[src/rtl/branch_resolve_unit.sv]
// Two-stage valid/ready branch condition evaluator with misprediction flagging
// and saturating statistics counters.
module branch_resolve_unit #(
   parameter int WIDTH = 32,
   parameter int TAG_W = 4,
   parameter int CNT_W = 16
) (
   input  logic             clk,
   input  logic             reset,
   input  logic             in_valid,
   output logic             in_ready,
   input  logic [WIDTH-1:0] reg1,
   input  logic [WIDTH-1:0] reg2,
   input  logic [3:0]       func_code,
   input  logic             pred_taken,
   input  logic [TAG_W-1:0] in_tag,
   input  logic             flush,
   output logic             out_valid,
   input  logic             out_ready,
   output logic             out_taken,
   output logic             out_mispredict,
   output logic             out_illegal,
   output logic [TAG_W-1:0] out_tag,
   input  logic             cnt_clr,
   output logic [CNT_W-1:0] branch_count,
   output logic [CNT_W-1:0] mispredict_count
);

   typedef enum logic [3:0] {
      F_EQZ    = 4'h0,
      F_LTZ    = 4'h1,
      F_GTZ    = 4'h2,
      F_EQ     = 4'h3,
      F_NE     = 4'h4,
      F_LT     = 4'h5,
      F_GE     = 4'h6,
      F_LTU    = 4'h7,
      F_GEU    = 4'h8,
      F_NEZ    = 4'h9,
      F_ALWAYS = 4'hA
   } func_e;

   localparam logic [CNT_W-1:0] CNT_MAX = '1;

   logic             s1_valid_q, s1_valid_d;
   logic [WIDTH-1:0] s1_reg1_q, s1_reg1_d;
   logic [WIDTH-1:0] s1_reg2_q, s1_reg2_d;
   func_e            s1_func_q, s1_func_d;
   logic             s1_pred_q, s1_pred_d;
   logic [TAG_W-1:0] s1_tag_q, s1_tag_d;

   logic             s2_valid_q, s2_valid_d;
   logic             s2_taken_q, s2_taken_d;
   logic             s2_mis_q, s2_mis_d;
   logic             s2_ill_q, s2_ill_d;
   logic [TAG_W-1:0] s2_tag_q, s2_tag_d;

   logic [CNT_W-1:0] br_cnt_q, br_cnt_d;
   logic [CNT_W-1:0] mis_cnt_q, mis_cnt_d;

   logic s1_load, s2_load, out_fire;
   logic cmp_taken, cmp_illegal;

   assign in_ready = !s1_valid_q || !s2_valid_q || out_ready;
   assign s2_load  = s1_valid_q && (!s2_valid_q || out_ready);
   assign s1_load  = in_valid && in_ready;
   assign out_fire = s2_valid_q && out_ready && !flush;

   // NOTE: every always_comb output gets a default first, so no path leaves it unassigned and no latch is inferred.
   always_comb begin
      cmp_taken   = 1'b0;
      cmp_illegal = 1'b0;
      case (s1_func_q)
         F_EQZ:    cmp_taken = (s1_reg1_q == '0);
         F_LTZ:    cmp_taken = s1_reg1_q[WIDTH-1];
         F_GTZ:    cmp_taken = !s1_reg1_q[WIDTH-1] && (s1_reg1_q != '0);
         F_EQ:     cmp_taken = (s1_reg1_q == s1_reg2_q);
         F_NE:     cmp_taken = (s1_reg1_q != s1_reg2_q);
         F_LT:     cmp_taken = ($signed(s1_reg1_q) <  $signed(s1_reg2_q));
         F_GE:     cmp_taken = ($signed(s1_reg1_q) >= $signed(s1_reg2_q));
         F_LTU:    cmp_taken = (s1_reg1_q <  s1_reg2_q);
         F_GEU:    cmp_taken = (s1_reg1_q >= s1_reg2_q);
         F_NEZ:    cmp_taken = (s1_reg1_q != '0);
         F_ALWAYS: cmp_taken = 1'b1;
         default:  cmp_illegal = 1'b1;
      endcase
   end

   always_comb begin
      s1_reg1_d = s1_reg1_q;
      s1_reg2_d = s1_reg2_q;
      s1_func_d = s1_func_q;
      s1_pred_d = s1_pred_q;
      s1_tag_d  = s1_tag_q;
      if (s1_load) begin
         s1_reg1_d = reg1;
         s1_reg2_d = reg2;
         s1_func_d = func_e'(func_code);
         s1_pred_d = pred_taken;
         s1_tag_d  = in_tag;
      end

      s2_taken_d = s2_taken_q;
      s2_mis_d   = s2_mis_q;
      s2_ill_d   = s2_ill_q;
      s2_tag_d   = s2_tag_q;
      if (s2_load) begin
         s2_taken_d = cmp_taken;
         s2_mis_d   = cmp_taken ^ s1_pred_q;
         s2_ill_d   = cmp_illegal;
         s2_tag_d   = s1_tag_q;
      end

      // Flush kills both stages, including any request offered this cycle.
      if (flush)        s1_valid_d = 1'b0;
      else if (s1_load) s1_valid_d = 1'b1;
      else if (s2_load) s1_valid_d = 1'b0;
      else              s1_valid_d = s1_valid_q;

      if (flush)          s2_valid_d = 1'b0;
      else if (s2_load)   s2_valid_d = 1'b1;
      else if (out_ready) s2_valid_d = 1'b0;
      else                s2_valid_d = s2_valid_q;

      br_cnt_d  = br_cnt_q;
      mis_cnt_d = mis_cnt_q;
      if (cnt_clr) begin
         br_cnt_d  = '0;
         mis_cnt_d = '0;
      end else if (out_fire) begin
         if (br_cnt_q != CNT_MAX)              br_cnt_d  = br_cnt_q + 1'b1;
         if (s2_mis_q && mis_cnt_q != CNT_MAX) mis_cnt_d = mis_cnt_q + 1'b1;
      end
   end

   // NOTE: stage-1 payload is only read while s1_valid_q is set, so it carries no reset.
   always_ff @(posedge clk) begin
      s1_reg1_q <= s1_reg1_d;
      s1_reg2_q <= s1_reg2_d;
      s1_func_q <= s1_func_d;
      s1_pred_q <= s1_pred_d;
      s1_tag_q  <= s1_tag_d;
   end

   // NOTE: sequential state uses non-blocking assignments so all flops update together at the edge.
   always_ff @(posedge clk or posedge reset) begin
      if (reset) begin
         s1_valid_q <= 1'b0;
         s2_valid_q <= 1'b0;
         s2_taken_q <= 1'b0;
         s2_mis_q   <= 1'b0;
         s2_ill_q   <= 1'b0;
         s2_tag_q   <= '0;
         br_cnt_q   <= '0;
         mis_cnt_q  <= '0;
      end else begin
         s1_valid_q <= s1_valid_d;
         s2_valid_q <= s2_valid_d;
         s2_taken_q <= s2_taken_d;
         s2_mis_q   <= s2_mis_d;
         s2_ill_q   <= s2_ill_d;
         s2_tag_q   <= s2_tag_d;
         br_cnt_q   <= br_cnt_d;
         mis_cnt_q  <= mis_cnt_d;
      end
   end

   assign out_valid        = s2_valid_q;
   assign out_taken        = s2_taken_q;
   assign out_mispredict   = s2_mis_q;
   assign out_illegal      = s2_ill_q;
   assign out_tag          = s2_tag_q;
   assign branch_count     = br_cnt_q;
   assign mispredict_count = mis_cnt_q;

endmodule

[config.mk]
export PLATFORM = asap7
export DESIGN_NAME = branch_resolve_unit
export DESIGN_NICKNAME = d
export VERILOG_FILES = /design/src/rtl/branch_resolve_unit.sv
export SDC_FILE = /design/constraint.sdc
export NUM_CORES = 1
export LEC_CHECK = 0
export BUFFER_PORTS_ARGS = -buffer_cell BUFx2_ASAP7_75t_R
export CAP_MARGIN = 20
export CORE_MARGIN = 1
export CORE_UTILIZATION = 30
export CORNER = BC
export CTS_CLUSTER_DIAMETER = 40
export DETAILED_ROUTE_END_ITERATION = 16
export PLACE_DENSITY_LB_ADDON = 0.25
export SYNTH_ARGS = -nofsm -noshare
export SYNTH_HDL_FRONTEND = slang
export SYNTH_SLANG_ARGS = --single-unit
[constraint.sdc]
# times in ps, capacitances in fF
create_clock -name clk -period 345 [get_ports clk]
set_input_delay 34.5 -clock clk [delete_from_list [all_inputs] [get_ports clk]]
set_output_delay 34.5 -clock clk [all_outputs]
set_load 0.5 [all_outputs]
Yosys cells after proc, flatten, opt, wreduce, memory -nomap -nowiden --
Cells that the tools add are included.
Storage, ports and cells: register bits 114, word-level logic and storage cells 72
Cells by class: $add $sub $neg 2, order comparisons 4, equality and inequality tests 14, muxes and demuxes 14, bitwise logic cells 1, reduce and logical (&&, ||, !) cells 24
Operators with widths (number):
- $mux 16 | 6
- $ge 32x32->1 | 2
- $lt 32x32->1 | 2
- $add 16x1->16 const B | 2
- $eq 32x32->1 | 1
- $logic_not 32->1 | 1
- $ne 16x16->1 const B | 2
- $ne 32x32->1 | 1
- $reduce_bool 32->1 | 1
- $eq 4x3->1 const B | 4
- $eq 4x4->1 const B | 3
- $pmux 1 s11 | 1
- $reduce_or 11->1 | 1
- $eq 4x2->1 const B | 2
- $mux 1 | 7
- $logic_and 1x1->1 | 6
- $reduce_bool 2->1 | 3
- $reduce_bool 3->1 | 2
- $eq 4x1->1 const B | 1
- $logic_not 1->1 | 4
- $logic_not 4->1 | 1
- $reduce_and 2->1 | 2
- $logic_or 1x1->1 | 3
- $xor 1x1->1 | 1

Longest topological paths before layout --
Gate-level depths: netlist of the first run.
depth in word-level cells 6, depth in mapped cells 11, depth with buffers taken out 10

Worst setup path after synthesis of the first run --
OpenSTA, ideal clock, no wires.
path type register to register, from register br_cnt_q[1], in the netlist branch_count[1], to register br_cnt_q[5], in the netlist branch_count[5], library setup time 14.9 ps, data arrival time 279.9 ps, required time 330.1 ps, slack 50.2 ps, stages on the path, launching flop included 11, path buffers 0, clock period less this slack 294.8 ps, cells stage by stage DFFASRHQNx1 > OR4x1 > OR4x1 > OR5x1 > OR4x1 > NAND2x1 > OR3x1 > OR2x2 > OR3x1 > XNOR2x2 > NOR2x1
Between the ends: word-level cells in the longest chain between the ends 4, elaborated cells between the ends (all ways) 7
Ends and longest elaborated chain:
- start, declared | RTL line 58 | logic [CNT_W-1:0] br_cnt_q, br_cnt_d;
- start signal, assigned | RTL line 163 | br_cnt_q <= br_cnt_d;
- $add 16x1->16 | RTL line 131 | if (br_cnt_q != CNT_MAX) br_cnt_d = br_cnt_q + 1'b1;
- $mux 16 | RTL line 131
- $mux 16 | RTL line 130 | end else if (out_fire) begin
- $mux 16 | RTL line 127 | if (cnt_clr) begin
Several ways; a longest one is shown, not always the timed one. The select of a mux whose other input is x is not followed. A chain may end at the register's enable or synchronous reset.

Worst setup path after layout of the first run --
from register s1_reg1_q[31], to register s2_mis_q, in the netlist out_mispredict
Between the ends: word-level cells in the longest chain between the ends 4, elaborated cells between the ends (all ways) 12
Ends and longest elaborated chain:
- start, declared | RTL line 46 | logic [WIDTH-1:0] s1_reg1_q, s1_reg1_d;
- start signal, assigned | RTL line 138 | s1_reg1_q <= s1_reg1_d;
- parallel branches: the longest is 2 deep, another holds $ge 32x32->1
- $pmux 1 s11 * | RTL line 73 | case (s1_func_q)
- $xor 1x1->1 * | RTL line 109 | s2_mis_d = cmp_taken ^ s1_pred_q;
- end signal, assigned | RTL line 160 | s2_mis_q <= s2_mis_d;
- end, declared | RTL line 54 | logic s2_mis_q, s2_mis_d;
Every way passes the cells marked *.

==> summary.txt, run 1 <==
Outcome
  • Status: finished, violations left
  • Failing checks: hold timing

Floorplan
  • Initial Util: 30.5%
  • Std cell rows: 61
  • Number of placed I/O pins: 120
  • Core ar.: 275 um^2
  • Chip height: 18.7 um
  • DIE AREA: 351 um^2
  • Die W: 18.7 um

CTS
  • Clock-pin slew on the worst setup and hold paths: 11 ps
  • # Post-CTS Setup Buffers: 0
  • Clock buffer depth: 2
  • CTS Buf Count: 17
  • H-tree levels: 4
  • Root buffer cell: BUFx4
  • Hold buffers post-CTS: 102
  • Clock Latency Late Sink: 63 ps
  • # clock sinks: 114
  • CTS resizes: 0
  • CTS tree: built

Job
  • Max-Cap Viols: 0

Cells and area
  • Nets: 964
  • Most common cell after layout, fill and taps aside: BUFx2
  • Cell area after layout: 109 um^2
  • Share of post-route cells with drive strength above 1: 39.5%
  • Fillers: 1380
  • Commonest non-fill, non-tap cells in the layout: BUFx2, INVx1, AO21x1
  • Layout overhead on the synthesized area: 30.4%
  • Multi-input gate area: 40.6 um^2
  • Layout Utilization: 39.8%
  • Sequential Area: 36.8 um^2
  • # diodes: 0

Timing
  • RSZ-0062 raised after global routing: no
  • Setup violations, final: 0
  • Fin crit share: 90.3%
  • Clock Skew: 6.77 ps
  • Max_slew headroom: 53.2%
  • Worst hold slack: -0.344 ps
  • Setup tns final: 0 ps
  • Worst-margin pin slew: 150 ps
  • Final Max Slew Viols: 0
  • Final Hold Viols: 1
  • Fin crit period: 312 ps
  • Fmax: 3210 MHz

Worst setup path
  • Max incr delay on CP: 57 ps
  • Crit path DAT: 365 ps
  • RR Endpoint: out_mispredict
  • Critical Path End: out_mispredict
  • Critical path startpoint: s1_reg1_q[31]
  • Origin of the critical flop-to-flop path: s1_reg1_q[31]
  • Worst Setup Path Type: register to register
  • Critical Path Start Type: register
  • Crit path max fanout: 8
  • R2R Setup Slk: 33 ps
  • CP required: 398 ps
  • CP Cell Sequence: XNOR2x1 -> AND4x1 -> AND5x1 -> AND2x2 -> OA211x2 -> OR4x2 -> OR4x1 -> AND5x1 -> OA22x2 -> OA211x2
  • CP Capture Type: register
  • Critical path's slowest cell: DFFHQNx1
  • Cells on worst reg2reg path: 10

Detailed routing
  • DR vias: 6294
  • DRT Pass-1 Iters: 3
  • WL final: 1780 um
  • DRC: 0
  • Antenna Nets Post-Route: 0
  • Post-DR wirelength/cell: 1.75 um
  • Vias per cell: 6.18
  • Initial DRC count: 118

Synth
  • Top_reg_cell synth: DFFHQNx1
  • Count of cell types in the netlist: 37
  • #FFs+latches synth: 114
  • Syn_area_per_cell: 0.134 um^2
  • Mapped Cells: 628
  • Cell area after synthesis: 83.9 um^2
  • Register area share after synthesis: 43.9%
  • Syn. warnings: 1
  • Async SR Flop Fraction: 36.0%

Pwr
  • Peak VDD IR: 3660 uV
  • Leakage power: 61.7 nW
  • Pwr dens: 13100 mW/mm^2

Global route
  • Gr usage total: 6.37%
  • First-pass GRT wire length: 2890 um
  • Vias in the first global route: 6075
  • Largest net degree at the start of global routing: 47
  • Grt total ovfl: 0

Placed design
  • Area after DPL: 96.1 um^2
  • Port bufs: 119
  • Dpl hpwl: 1300 um
  • Routability cong.: 0.527

Hold path
  • Tightest Hold Check Type: primary input to asynchronous set/reset pin
worst min path at each step:
stage / end / from / cells past startpoint / slack, ps
finish: mispredict_count[5] / reset / 3 / -0.3
global route: mispredict_count[5] / reset / 3 / 0.4
CTS: s1_pred_q / pred_taken / 3 / 0.5
detailed placement: out_illegal / out_illegal / 1 / 38
global placement: out_illegal / out_illegal / 1 / 38
floorplan: s1_valid_q / flush / 1 / 29
per-stage QoR:
stage | setup WS (ps) | std cells | total power, mW
finish | 33.4 | 1019 | 1.44
global route | 27.9 | 1019 | 1.48
CTS | 36.6 | 1018 | 1.45
detailed placement | 39.4 | 885 | 0.760
global placement | 41.8 | 885 | 0.760
floorplan | 50.2 | 668 | 0.714
logic make-up (layout without fill, tap and decap cells):
kind of cell,count (synthesis),in the layout,synth area share (%)
XOR/XNOR,42,42,8.06
AND/OR/NAND/NOR,201,201,22.2
buffers and inverters,126,355,7.68
flip-flops,114,114,43.9
AO/OA/AOI/OAI,142,142,17.8
adder cells (fa/ha/maj),2,2,0.313
other,1,41,0.0521
state kept, by name, indices dropped and copies added, names as in the netlist, 4 cells and up:
name / cells
s1_func_q: 4
s1_reg2_q: 32
s1_reg1_q: 32
out_tag: 4
s1_tag_q: 4
branch_count: 16
mispredict_count: 16
critical path, delay by kind of cell, from the launching register on:
kind / cells / cell delay [ps]
AND/OR/NAND/NOR: 6 / 148
AO/OA/AOI/OAI: 3 / 70
flip-flops: 1 / 57
XOR/XNOR: 1 / 25
per-layer routing:
| metal | wire, um | part of all wire [%] | GRT usage, % |
|---|---|---|---|
| M7 | 0 | 0 | 0 |
| M6 | 0 | 0 | 0 |
| M5 | 42 | 2.4 | 1.43 |
| M4 | 137 | 7.7 | 2.62 |
| M3 | 832 | 47 | 12.4 |
| M2 | 769 | 43 | 14.8 |
synthesized netlist by cell type (3+ instances only):
master        n  share of area [%]
AND2x2       16                1.7
AND3x1       68                7.1
AND4x1       10                1.2
AND5x1        6               0.83
AO21x1       74                7.7
AO221x1       3               0.52
AO22x1        6               0.94
AOI21x1       5               0.70
AOI22x1      10                1.7
BUFx2        27                2.3
DFFASRHQNx1  41                 19
DFFHQNx1     73                 25
INVx1        97                5.1
NAND2x1      19                2.0
NAND3x1       3               0.57
NOR2x1       27                2.8
OA211x2       9                1.3
OA21x2       18                2.2
OAI21x1      12                1.7
OR2x2         6               0.63
OR3x1        20                2.1
OR4x1        16                1.9
OR5x1         6               0.83
XNOR2x2      36                6.9
XOR2x2        4               0.76
report_power, final:
group / internal (mW) / switching [mW] / leakage [nW] / total, mW
clock: 0.440 / 0.222 / 5.38 / 0.662
combinational: 0.151 / 0.107 / 40.8 / 0.258
sequential: 0.474 / 0.0415 / 15.5 / 0.515
total: 1.06 / 0.371 / 61.7 / 1.44
cell type report:
cell class                 count  area share (%)
sequential                   114            33.7
timing repair buffer         227            15.2
tap                          122            3.25
inverter                      97            3.88
multi-input combinational    387            37.1
clock inverter                 6           0.400
clock buffer                  25            4.85
tie                           41            1.64
(Power assumes the default switching activity.)
==> run 2, diff against run 1 <==
ABC_AREA = 1   (was not set)
==> run 2 against run 1 <==
Net effect: the run now ends clean; synthesized cell count rose by 25%; power rose by 14%; non-clock buffer count increased by 16; final cell count up 18%; synthesized area grew 17%; fmax is 0.65% higher; register-to-register slack improved by 2 ps; cell area is 15% higher; wire length grew 8.2%; via count is 11% higher; clock-buffer cell count grew 1; highest routed layer unchanged.
==> summary.txt, run 2 <==
Outcome
  • Status: complete, no violations

CTS
  • H-tree levels: 4 (unchanged)
  • # clock sinks: 114 (unchanged)
  • Root buffer cell: BUFx4
  • CTS resizes: 0 (unchanged)
  • CTS tree: built
  • Clock-pin slew on the worst setup and hold paths: 12 ps (about the same)
  • Clock Latency Late Sink: 65 ps (+2 ps)
  • CTS Buf Count: 17 (unchanged)
  • Clock buffer depth: 2 (unchanged)

Worst setup path
  • CP required: 392 ps (-6 ps)
  • Max incr delay on CP: 49 ps (-8 ps)
  • Critical path's slowest cell: DFFASRHQNx1
  • CP Capture Type: register
  • Most used cell along the critical path: NAND3x2
  • Worst Setup Path Type: register to register
  • Critical Path Start Type: register
  • Crit path DAT: 357 ps (-8 ps)
  • Worst path bufs/invs: 2 (+2)
  • CP top delay family: simple AND/OR/NAND/NOR gates
  • CP Cell Sequence: NOR2x2 -> NAND3x2 -> NOR3x2 -> NAND3x2 -> OR4x2 -> NOR2x2 -> NAND3x2 -> OAI21x1 -> INVx3 -> NAND2x1 -> INVx1 -> NOR2x1
  • Crit path max fanout: 14 (+6)

Timing
  • Fin crit period: 310 ps (-2.02 ps)
  • Worst-margin pin slew: 213 ps (+63.7 ps)
  • Max_slew headroom: 33.3% (-20 points)
  • Worst hold slack: 1.01 ps (+1.35 ps)
  • Fin crit share: 89.7% (-0.59 points)
  • RSZ-0062 raised after global routing: no
  • Final Hold Viols: 0 (-1)
  • Fmax: 3230 MHz (+0.65%)
  • Clock Skew: 5.99 ps (-0.774 ps)
  • Final Max Slew Viols: 0 (unchanged)
  • Setup violations, final: 0 (unchanged)
  • Setup tns final: 0 ps (unchanged)

Floorplan
  • Std cell rows: 66 (+8.2%)
  • Die W: 20.1 um (+7.2%)
  • Initial Util: 30.5% (-0.048 points)
  • DIE AREA: 403 um^2 (+15%)
  • Number of placed I/O pins: 120 (unchanged)
  • Chip height: 20.1 um (+7.2%)
  • Core ar.: 321 um^2 (+17%)

Synth
  • Count of cell types in the netlist: 34 (-8.1%)
  • Mapped Cells: 786 (+25%)
  • Cell area after synthesis: 98.0 um^2 (+17%)
  • Ranking of synthesized cells by area: DFFHQNx1, DFFASRHQNx1, NAND2x1, NOR2x1, AOI21x1
  • Yosys top cell area share: 21.7% (-3.6 points)
  • #FFs+latches synth: 114 (unchanged)
  • Async SR Flop Fraction: 36.0% (unchanged)
  • Most frequent cells after synthesis: NAND2x1, INVx1, NOR2x1, DFFHQNx1, AND3x1
  • Register area share after synthesis: 37.6% (-6.3 points)
  • Top_reg_cell synth: DFFHQNx1
  • Most common cell in the netlist: NAND2x1
  • Syn. warnings: 1 (unchanged)
  • Syn_area_per_cell: 0.125 um^2 (-6.7%)
  • Top cell type by total area after synthesis: DFFHQNx1

Cells and area
  • Fillers: 1661 (+20%)
  • Cell area after layout: 126 um^2 (+15%)
  • Most common cell after layout, fill and taps aside: BUFx2
  • Layout overhead on the synthesized area: 28.7%
  • Largest registers: s1_reg1_q x32, s1_reg2_q x32
  • Nets: 1137 (+18%)
  • # diodes: 0 (unchanged)
  • Multi-input gate area: 53.8 um^2 (+33%)
  • Sequential Area: 36.8 um^2 (unchanged)
  • Commonest non-fill, non-tap cells in the layout: BUFx2, NAND2x1, INVx1
  • Share of post-route cells with drive strength above 1: 36.2% (-3.2 points)

Global route
  • Largest net degree at the start of global routing: 81 (+72%)
  • Grt total ovfl: 0 (unchanged)
  • First-pass GRT wire length: 3200 um (+11%)
  • Vias in the first global route: 6898 (+14%)
  • Gr usage total: 6.11% (-0.26 points)

Placed design
  • Port bufs: 119 (unchanged)
  • Routability cong.: 0.539 (+2.4%)
  • Dpl hpwl: 1430 um (+9.4%)
  • Area after DPL: 111 um^2 (+15%)

Detailed routing
  • M3 wire len: 879 um (+5.6%)
  • WL final: 1930 um (+8.2%)
  • Post-DR wirelength/cell: 1.60 um (-8.3%)
  • Antenna Nets Post-Route: 0 (unchanged)
  • Wire length on M2: 854 um (+11%)
  • DR vias: 6964 (+11%)
  • M4 routed WL: 135 um (-1.5%)
  • Initial DRC count: 105 (-11%)
  • Top Metal Used: M5
  • Vias per cell: 5.79 (-6.3%)
  • DRC: 0 (unchanged)
  • DRT Pass-1 Iters: 4 (+1)

Pwr
  • Pwr dens: 12900 mW/mm^2 (-1.5%)
  • Internal: 1.18 mW (+11%)
  • Sw Ratio: 27.5% (+1.7 points)
  • Logic pwr share: 20.3% (+2.3 points)
  • Peak VDD IR: 3560 uV (-2.6%)
  • Switch Pwr: 449 uW (+21%)
  • Clock Power Share: 47.8% (+1.7 points)
  • Sequential share of power: 31.8% (-4.1 points)
  • Leakage power: 73.0 nW (+18%)

Hold path
  • Tightest Hold Check Type: primary input to asynchronous set/reset pin

Job
  • Max-Cap Viols: 0 (unchanged)
run 2: kinds of logic after synthesis:
family | synth area share, %
simple gates | 29.3
flops | 37.6
buf+inv | 7.50
other cells | 0.0446
xor+xnor | 5.89
compound gates | 19.6
run 2: path summary, 6_finish.rpt:
| check | startpoint | end | slack, ps | cells past startpoint |
|---|---|---|---|---|
| worst min register to register | out_taken | out_taken | 39 | 1 |
| worst min-delay path | reset | branch_count[3] | 1 | 2 |
| worst max-delay path | mispredict_count[1] | mispredict_count[14] | 35 | 12 |
| min in group clk | cnt_clr | mispredict_count[15] | 3 | 3 |
| max in group asynchronous | reset | out_tag[0] | 270 | 3 |
| worst max register to register | mispredict_count[1] | mispredict_count[14] | 35 | 12 |
run 2: area by class of cell:
class | count | area share, %
clock buffer | 26 | 5.02
tap | 132 | 3.05
sequential | 114 | 29.2
tie | 41 | 1.42
timing repair buffer | 243 | 14.2
inverter | 113 | 4.02
multi-input combinational | 528 | 42.7
clock inverter | 6 | 0.393
run 2: worst reg2reg max path, stage delays in order (launching register included):
cell	delay [ps]
DFFASRHQNx1	49
NOR2x2	18
NAND3x2	16
NOR3x2	18
NAND3x2	13
OR4x2	37
NOR2x2	18
NAND3x2	14
OAI21x1	36
INVx3	33
NAND2x1	24
INVx1	10
NOR2x1	8
run 2: power by group through the flow:
stage / logic [mW] / registers [mW] / clock network, mW
after floorplan: 0.264 / 0.522 / 0
after global placement: 0.303 / 0.531 / 0
after detailed placement: 0.305 / 0.531 / 0
after CTS: 0.334 / 0.520 / 0.792
after global routing: 0.349 / 0.523 / 0.809
final: 0.331 / 0.519 / 0.780
run 2: metrics by stage:
step                      instances  power, mW  setup WS [ps]  util (%)
after CTS                      1202       1.65           36.4      39.2
after detailed placement       1054      0.835           40.1      34.5
after global placement         1054      0.834           43.8      34.5
after floorplan                 826      0.786           77.8         -
after global routing           1203       1.68           22.0      39.2
final                          1203       1.63           35.4      39.2
run 2: per-layer routing:
layer | vias up | track usage, %
M1 | 2979 | -
M2 | 3694 | 14.0
M3 | 235 | 11.6
M4 | 56 | 2.65
M5 | 0 | 1.69
M6 | 0 | 0
M7 | - | 0
run 2: repair_timing:
item | CTS | global route
hold buffers | 116 | 1
setup buffers | 0 | 0
endpoints found under the setup margin | 0 | 0
hold endpoints to repair | 79 | 1
==> run 3, diff against run 2 <==
CORE_UTILIZATION = 43   (was 30)
==> run 3 against run 2 <==
Net effect: global-route usage increased by 1.6 points; first-iteration DRC count rose by 2.9%; cell area fell by 2.0%; critical endpoint unchanged; largest cell class unchanged; critical path type unchanged; largest power group unchanged.
==> summary.txt, run 3 (synthesis gave the netlist of run 2 again) <==
Floorplan
  • Core ar.: 224 um^2 (-30%)
  • Std cell rows: 55 (-17%)
  • Initial Util: 43.8% (+13 points)
  • DIE AREA: 292 um^2 (-27%)
  • Die W: 17.1 um (-15%)
  • Number of placed I/O pins: 120 (unchanged)
  • Chip height: 17.1 um (-15%)

Worst setup path
  • CP required: 393 ps (about the same)
  • Crit path max fanout: 14 (unchanged)
  • Worst Setup Path Type: register to register
  • CP Capture Type: register
  • Crit path DAT: 353 ps (-3 ps)
  • Critical Path Start Type: register

Placed design
  • Routability cong.: 0.542 (+0.59%)
  • Dpl hpwl: 1270 um (-11%)
  • Port bufs: 119 (unchanged)
  • Placed Cells incl. Taps: 1031 (-2.2%)

Timing
  • Setup violations, final: 0 (unchanged)
  • Clock Skew: 4.06 ps (-1.93 ps)
  • Worst-margin pin slew: 163 ps (-50.2 ps)
  • Final Max Slew Viols: 0 (unchanged)
  • Final Hold Viols: 0 (unchanged)
  • Max_slew headroom: 49.0% (+16 points)
  • Fin crit period: 306 ps (-3.68 ps)
  • RSZ-0062 raised after global routing: no
  • Fin crit share: 88.7% (-1.1 points)
  • Fmax: 3270 MHz (+1.2%)
  • Setup tns final: 0 ps (unchanged)

CTS
  • # Post-CTS Setup Buffers: 0 (unchanged)
  • H-tree levels: 4 (unchanged)
  • Clock-pin slew on the worst setup and hold paths: 11 ps (about the same)
  • CTS Buf Count: 17 (unchanged)
  • # clock sinks: 114 (unchanged)
  • Clock Latency Late Sink: 61 ps (-4 ps)
  • CTS tree: built
  • Root buffer cell: BUFx4
  • CTS resizes: 0 (unchanged)
  • Clock buffer depth: 2 (unchanged)

Detailed routing
  • DRT Pass-1 Iters: 4 (unchanged)
  • Initial DRC count: 108 (+2.9%)
  • Vias per cell: 5.94 (+2.6%)
  • Post-DR wirelength/cell: 1.48 um (-7.8%)
  • WL final: 1740 um (-10%)
  • DR vias: 6973 (+0.13%)
  • Antenna Nets Post-Route: 0 (unchanged)
  • DRC: 0 (unchanged)

Global route
  • Largest net degree at the start of global routing: 77 (-4.9%)
  • Vias in the first global route: 6942 (+0.64%)
  • First-pass GRT wire length: 2950 um (-7.6%)
  • Gr usage total: 7.76% (+1.6 points)
  • Grt total ovfl: 0 (unchanged)

Cells and area
  • Share of post-route cells with drive strength above 1: 35.5% (-0.70 points)
  • Finished Layout Cells: 1174 (-2.4%)
  • # diodes: 0 (unchanged)
  • Layout Utilization: 55.2% (+16 points)
  • Fillers: 1230 (-26%)
  • Layout overhead on the synthesized area: 26.2%
  • Most common cell after layout, fill and taps aside: BUFx2
  • Largest registers: s1_reg1_q x32, s1_reg2_q x32
  • Commonest non-fill, non-tap cells in the layout: BUFx2, NAND2x1, INVx1
  • Nets: 1130 (-0.62%)

Outcome
  • Status: complete, no violations

Pwr
  • Leakage power: 71.1 nW (-2.5%)
  • Pwr dens: 11700 mW/mm^2 (-9.2%)
  • Peak VDD IR: 3700 uV (+3.8%)

Hold path
  • Tightest Hold Check Type: primary input to register

Job
  • Max-Cap Viols: 0 (unchanged)
-- run 3: cell types whose count changed in the layout (fill, tap and decap cells not counted), sizes merged --
cell  previous run  this run
BUF            269       263
INV            119       118
-- run 3: worst max-delay path, cell delays in order (launching register included) --
cell and delay [ps]:
DFFASRHQNx1 49, NOR2x2 18, NAND3x2 15, NOR3x2 17
NAND3x2 13, OR4x2 37, NOR2x2 17, NAND3x2 14
OAI21x1 36, INVx3 32, NAND2x1 21, INVx1 10
NOR2x1 7
-- run 3: final cells by class --
cell class              count  area, um^2  area share (%)
repair buffers            236        17.7            14.3
well taps                 110        3.21            2.59
multi-input cells         528        53.8            43.5
clock buffers              27        4.91            3.98
flip-flops and latches    114        36.8            29.8
inverters                 113        5.07            4.10
tie cells                  41        1.79            1.45
clock inverters             5       0.277           0.224
-- run 3: metal layers --
| layer | up-vias | wire length, um | GRT usage (%) |
|---|---|---|---|
| M1 | 2965 | - | - |
| M2 | 3682 | 703 | 17.1 |
| M3 | 259 | 828 | 15.6 |
| M4 | 67 | 141 | 2.97 |
| M5 | 0 | 63 | 2.30 |
| M6 | 0 | 0 | 0 |
| M7 | - | 0 | 0 |
-- run 3: repair_timing --
item / 4_1_cts / 5_1_grt
hold buffers: 109 / 2
endpoints found under the setup margin: 0 / 0
hold endpoints to repair: 79 / 2
-- run 3: worst paths after layout --
kind,from,to,slack (ps),cells after the start
hold / removal,cnt_clr,mispredict_count[15],4,3
hold reg to reg,out_taken,out_taken,40,1
setup reg to reg,mispredict_count[1],mispredict_count[14],39,12
max in group asynchronous,reset,s1_valid_q,250,3
setup / recovery,mispredict_count[1],mispredict_count[14],39,12
min in group asynchronous,reset,branch_count[11],14,2
-- run 3: where the power goes --
group / leakage [nW] / switching (mW) / internal, mW
sequential: 15.2 / 0.0473 / 0.472
combinational: 51.2 / 0.158 / 0.171
clock: 4.70 / 0.211 / 0.390
-- run 3: metrics by stage --
stage | power (mW) | setup slack (ps) | hold WS, ps | area (um^2)
after global routing | 1.50 | 26.1 | 2.19 | 124
after detailed placement | 0.834 | 40.9 | 39.4 | 110
final | 1.45 | 39.1 | 3.84 | 124
after CTS | 1.46 | 39.6 | 0.0156 | 123
after global placement | 0.832 | 43.9 | 38.3 | 110
after floorplan | 0.786 | 77.8 | 36.9 | 99.7
